<file path="src/rtl/phase_wave_gen_if.sv">
// rtl/phase_wave_gen_if.sv - control/status bundle between controller and phase wave generator
interface phase_wave_gen_if #(
  parameter int PHASE_BITS = 4
);
  logic                  en;
  logic                  sync;
  logic                  load;
  logic [PHASE_BITS-1:0] phase_init;
  logic                  upd;
  logic                  lead;
  logic                  nout;
  logic                  rise;
  logic [PHASE_BITS-1:0] phase_o;

  modport master (
    output en, sync, load, phase_init, upd, lead,
    input  nout, rise, phase_o
  );

  modport slave (
    input  en, sync, load, phase_init, upd, lead,
    output nout, rise, phase_o
  );
endinterface

</file>
<file path="src/rtl/phase_wave_gen.sv">
// rtl/phase_wave_gen.sv - square-wave oscillator output stage with comparator-steered phase
module phase_wave_gen #(
  parameter int PHASE_BITS = 4,
  parameter int DIV        = 2
) (
  input logic             clk,
  input logic             re,
  phase_wave_gen_if.slave bus
);
  localparam int PRE_W = (DIV > 1) ? $clog2(DIV) : 1;
  localparam logic [PRE_W-1:0] PRE_LAST = PRE_W'(DIV - 1);

  logic [PRE_W-1:0]      pre;
  logic [PHASE_BITS-1:0] cnt;
  logic [PHASE_BITS-1:0] phase;
  logic [PHASE_BITS-1:0] pos;
  logic                  nout_q;
  logic                  rise_q;
  logic                  high;

  // modular add: the carry out of the top bit is the wrap at N
  assign pos  = cnt + phase;
  assign high = ~pos[PHASE_BITS-1];

  always_ff @(posedge clk) begin
    if (re) begin
      pre <= '0;
      cnt <= '0;
    end else if (bus.sync) begin
      pre <= '0;
      cnt <= '0;
    end else if (bus.en) begin
      if (pre == PRE_LAST) begin
        pre <= '0;
        cnt <= cnt + 1'b1;
      end else begin
        pre <= pre + 1'b1;
      end
    end
  end

  always_ff @(posedge clk) begin
    if (re) begin
      phase <= '0;
    end else if (bus.load) begin
      phase <= bus.phase_init;
    end else if (bus.upd) begin
      phase <= bus.lead ? phase + 1'b1 : phase - 1'b1;
    end
  end

  always_ff @(posedge clk) begin
    if (re) begin
      nout_q <= 1'b0;
      rise_q <= 1'b0;
    end else begin
      nout_q <= bus.en & high;
      rise_q <= bus.en & high & ~nout_q;
    end
  end

  assign bus.nout    = nout_q;
  assign bus.rise    = rise_q;
  assign bus.phase_o = phase;
endmodule
</file>
<file path="src/flat_wrapper.sv">
// flat-port wrapper written by rule: the top's interface ports become plain ports
module phase_wave_gen_flat 
#(
  parameter int PHASE_BITS = 4,
  parameter int DIV        = 2
)
  (clk, re, bus_en, bus_sync, bus_load, bus_phase_init, bus_upd, bus_lead, bus_nout, bus_rise, bus_phase_o);
  phase_wave_gen_if #(.PHASE_BITS(PHASE_BITS)) bus_i ();
  input logic clk;
  input logic re;
  input wire logic [$bits(bus_i.en)-1:0] bus_en;
  input wire logic [$bits(bus_i.sync)-1:0] bus_sync;
  input wire logic [$bits(bus_i.load)-1:0] bus_load;
  input wire logic [$bits(bus_i.phase_init)-1:0] bus_phase_init;
  input wire logic [$bits(bus_i.upd)-1:0] bus_upd;
  input wire logic [$bits(bus_i.lead)-1:0] bus_lead;
  output wire logic [$bits(bus_i.nout)-1:0] bus_nout;
  output wire logic [$bits(bus_i.rise)-1:0] bus_rise;
  output wire logic [$bits(bus_i.phase_o)-1:0] bus_phase_o;
  assign bus_i.en = bus_en;
  assign bus_i.sync = bus_sync;
  assign bus_i.load = bus_load;
  assign bus_i.phase_init = bus_phase_init;
  assign bus_i.upd = bus_upd;
  assign bus_i.lead = bus_lead;
  assign bus_nout = bus_i.nout;
  assign bus_rise = bus_i.rise;
  assign bus_phase_o = bus_i.phase_o;
  phase_wave_gen #(.PHASE_BITS(PHASE_BITS), .DIV(DIV)) u_core (.clk(clk), .re(re), .bus(bus_i));
endmodule
</file>
<file path="config.mk">
export PLATFORM = asap7
export DESIGN_NAME = phase_wave_gen_flat
export DESIGN_NICKNAME = d
export VERILOG_FILES = /design/src/rtl/phase_wave_gen_if.sv /design/src/rtl/phase_wave_gen.sv /design/src/flat_wrapper.sv
export SDC_FILE = /design/constraint.sdc
export NUM_CORES = 1
export LEC_CHECK = 0
export BUFFER_PORTS_ARGS = -buffer_cell BUFx2_ASAP7_75t_R
export CAP_MARGIN = 20
export CORE_AREA = 1 1 5.2 5.4
export CORNER = WC
export CTS_CLUSTER_DIAMETER = 50
export DETAILED_ROUTE_END_ITERATION = 8
export DIE_AREA = 0 0 6.2 6.4
export MAX_ROUTING_LAYER = M5
export PLACE_DENSITY = 0.77
export SYNTH_ARGS = -nofsm -noshare
export SYNTH_HDL_FRONTEND = slang
export SYNTH_SLANG_ARGS = --single-unit
</file>
<file path="constraint.sdc">
# times in ps, capacitances in fF
create_clock -name clk -period 700 [get_ports clk]
set_input_delay 105 -clock clk [delete_from_list [all_inputs] [get_ports clk]]
set_output_delay 105 -clock clk [all_outputs]
set_load 0.5 [all_outputs]
</file>
# Yosys cells after proc, flatten, opt, wreduce, memory -nomap -nowiden
# Cells that the tools add are included.
[word_totals] reg_bits=11 wordCells=21 in_bits=11 output_inout_bits=6
[classes] bitwise=4 n_reduce_logical=3 add_sub_neg=5 n_mux=4
[op_table] cell="$mux W4" count=3
[op_table] cell="$add A4 B1 Y4 const B" count=2
[op_table] cell="$add A4 B4 Y4" count=1
[op_table] cell="$sub A4 B1 Y4 const B" count=1
[op_table] cell="$and A1 B1 Y1" count=2
[op_table] cell="$not A1 Y1" count=2
[op_table] cell="$reduce_and A2 Y1" count=1
[op_table] cell="$reduce_bool A2 Y1" count=1
[op_table] cell="$reduce_or A2 Y1" count=1
[op_table] cell="$add A1 B1 Y1 const B" count=1
[op_table] cell="$mux W1" count=1

# Logic depth before layout (Yosys ltp)
[logic_depth] word_depth=4 ltp_mapped=7 mapped_depth_nobuf=6

# Worst setup path before layout
# OpenSTA, ideal clock, no wires.
[synth_path] path_type="register to register" start="register u_core.phase[1], in the netlist u_core.bus.phase_o[1]" end="register u_core.phase[2], in the netlist u_core.bus.phase_o[2]" t_arrival_ps=346.0 stages_incl_launch_ff=8 t_required_ps=672.4 synth_period_minus_slack_ps=373.6 path_slack_ps=326.4 setup_ps=27.6 n_path_buf=1 path_cell_list="DFFHQNx1 INVx1 FAx1 XOR2x2 AND2x2 XNOR2x1 OA211x2 BUFx2"
[synth_via] elab_chain_len=4 elab_cells_between_ends=5 cone_classes="add/sub (2); mux (3)"
[synth_lines] item="start, declared" line="phase_wave_gen.sv:15" rtl="logic [PHASE_BITS-1:0] phase;"
[synth_lines] item="start signal, assigned" line="phase_wave_gen.sv:46" rtl="phase <= bus.phase_init;"
[synth_lines] item="start signal, assigned" line="phase_wave_gen.sv:48" rtl="phase <= bus.lead ? phase + 1'b1 : phase - 1'b1;"
[synth_lines] item="$sub A4 B1 Y4 / $add A4 B1 Y4 (equally long branches)" line="phase_wave_gen.sv:48"
[synth_lines] item="$mux W4 *" line="phase_wave_gen.sv:48"
[synth_lines] item="$mux W4 *" line="phase_wave_gen.sv:47" rtl="end else if (bus.upd) begin"
[synth_lines] item="$mux W4 *" line="phase_wave_gen.sv:45" rtl="end else if (bus.load) begin"
# Mark *: on every way between the ends. The rest lies on a longest branch, timed or not. The select of a mux whose other input is x is not followed.
# A chain may end at the register's enable or synchronous reset.

# Worst setup path in the final report
[layout_path] start="register u_core.phase[0], in the netlist u_core.bus.phase_o[0]" end="register u_core.phase[1], in the netlist u_core.bus.phase_o[1]"
# Same word-level chain as after synthesis.

==> impl_metrics.yaml <==
timing:
  setup_ws_ps: 338
  fin_crit_sh: 0.518
  drv_slew: 0
  relSlewSlack: 0.701
  final.setup.tns_ps: 0
  worst_slew_pin_slew_ps: 95.6
  whs_ps: 75.6
  rsz0062_at_grt: "no"
  finalHoldViolations: 0
  period_needed_ps: 362
  fmax_mhz: 2760
  fin_skew_ps: 3.69
  setup_viol: 0
critical_path:
  r2r_slack_ps: 338
  path_delay_family: "flip-flops"
  cp-end-kind: "flop"
  cp_cell_sequence: "INVx1, FAx1, NAND2x1, OA211x2, AO21x1, AND2x2"
  critPathArrivalTime_ps: 406
  worst-path-max-fanout: 4
  critPathLaunchType: "flop"
  critPathKind: "reg -> reg"
  cp_data_required_time_ps: 743
  slowest_stage: "DFFHQNx1"
  path_buf_inv: 1
  cpPeakStageDelay_ps: 101
floorplanning:
  dieArea_um2: 39.7
  fp.coreArea_um2: 18.0
  initial_utilization: 0.492
  die_w_um: 6.20
  row_count: 16
  die_h_um: 6.40
  pin_count: 17
clock_tree:
  h-tree-depth: 1
  cts_tree: "done"
  ctsHoldBuffers: 0
  cts_resized: 0
  clk_transition_reported_paths_ps: 31
  post-cts-setup-buffer-count: 0
  cts_buffer_depth: 2
  numCtsBuffers: 3
  cts_sinks: 11
  root_buffer: "BUFx2"
  insertion_delay_ps: 58
global_routing:
  grt_max_degree: 9
  grt_pass1_wl_um: 241
  grt_pass1_vias: 640
  grt-ovfl-total: 0
  grt_usage: 0.0634
final_layout:
  nets: 98
  nFillCells: 105
  drive_above_1_share: 0.482
  n_antenna_cell: 0
  mostFrequentLayoutCell: "BUFx2"
  synthToLayoutAreaGrowth_pct: 26.2
  multiInputGateArea_um2: 5.06
  final_cell_mix: "BUFx2 (20), DFFHQNx1 (11), INVx1 (10), AND2x2 (6), XOR2x2 (4)"
  seq_area_um2: 3.21
yosys:
  synth_area_per_cell_um2: 0.134
  synth_fp_nets: 78
  yosysWarnings: 1
  synth.distinct_cells: 26
  syn_inst: 66
  netlist_area_um2: 8.84
  ys_ff_latch: 11
  seq_area_frac_synth: 0.363
placement:
  portBuffers: 16
  dp_hpwl_um: 120
  pre_cts_slack_ps: 315
  globalplace.congestion: 0.526
routing:
  drcViolationCount: 0
  drtIter0Drc: 1
  drt-vias-per-instance: 5.32
  first_pass_iters: 2
  via_count: 623
  routed_wl_um: 140
  ant_nets: 0
  wl_per_cell_um: 1.20
power:
  ir_drop_v: 0.000970
  power_density_mw_per_mm2: 2910
  p_leak_nw: 122
flow_run:
  max_cap_violations: 0
status:
  status: "completed"
worst_hold_path:
  hold_path.class: "in -> reg"
-- cell type report --
type	count	area share
Tap cell	32	0.0837
Clock buffer	4	0.0261
Inverter	11	0.0444
Timing Repair Buffer	16	0.105
Sequential cell	11	0.288
Multi-Input combinational cell	43	0.454
-- sequential cells by signal, indices dropped and copies added (netlist names) --
signal	flops
u_core.bus.phase_o	4
u_core.bus.nout	1
u_core.pre	1
u_core.bus.rise	1
u_core.cnt	4
-- metal layers --
metal  part of all wire  routed length (µm)  track usage  up-vias
M7                    0                   0            -        -
M6                    0                   0            -        0
M5                0.043                   6       0.0292        0
M4                0.079                  11       0.0170       14
M3                 0.50                  70       0.0947       34
M2                 0.36                  51       0.0983      316
M1                    -                   -            -      259
-- cell usage after synthesis (all sizes together) --
cell type | n | area [µm²]
DFFHQN | 11 | 3.21
INV | 11 | 0.496
AND2 | 6 | 0.525
XOR2 | 4 | 0.642
AND3 | 3 | 0.262
AND4 | 3 | 0.321
NOR2 | 3 | 0.262
OA211 | 3 | 0.350
XNOR2 | 3 | 0.510
AO21 | 2 | 0.175
NAND2 | 2 | 0.175
OA21 | 2 | 0.204
OAI21 | 2 | 0.233
OR4 | 2 | 0.204
AO211 | 1 | 0.233
AO32 | 1 | 0.117
AOI211 | 1 | 0.175
BUF | 1 | 0.0729
FA | 1 | 0.204
OA222 | 1 | 0.175
OR2 | 1 | 0.0875
OR3 | 1 | 0.0875
OR5 | 1 | 0.117
-- power breakdown --
group,total (mW),internal (mW),switching [mW],leakage (nW)
Clock,0.00908,0.00450,0.00458,3.77
Combinational,0.00697,0.00406,0.00282,89.0
Sequential,0.0164,0.0155,0.000867,29.7
Total,0.0324,0.0241,0.00827,122
-- worst paths after layout --
kind / from / to / depth (start not counted)
max: u_core.bus.phase_o[0] / u_core.bus.phase_o[1] / 6
min: bus_en / u_core.bus.nout / 2
max reg2reg: u_core.bus.phase_o[0] / u_core.bus.phase_o[1] / 6
min reg2reg: u_core.bus.nout / u_core.bus.rise / 1
-- kinds of logic after synthesis --
group	Yosys count	share of synthesized area
adders and majority gates	1	0.0231
xor gates and xnor gates	7	0.130
buffers and inverters	12	0.0644
DFF	11	0.363
AOI/OAI and AO/OA	13	0.188
and+or+nand+nor	22	0.231
-- metrics by stage --
step	utilization	std cells	area (µm²)	total power, mW
final	0.621	117	11.2	0.0324
after global routing	0.621	117	11.2	0.0334
after CTS	0.621	117	11.2	0.0327
after detailed placement	0.605	113	10.9	0.0239
after global placement	0.605	113	10.9	0.0238
after floorplan	-	66	8.84	0.0218
No activity file was read; power rests on OpenSTA's default activity.
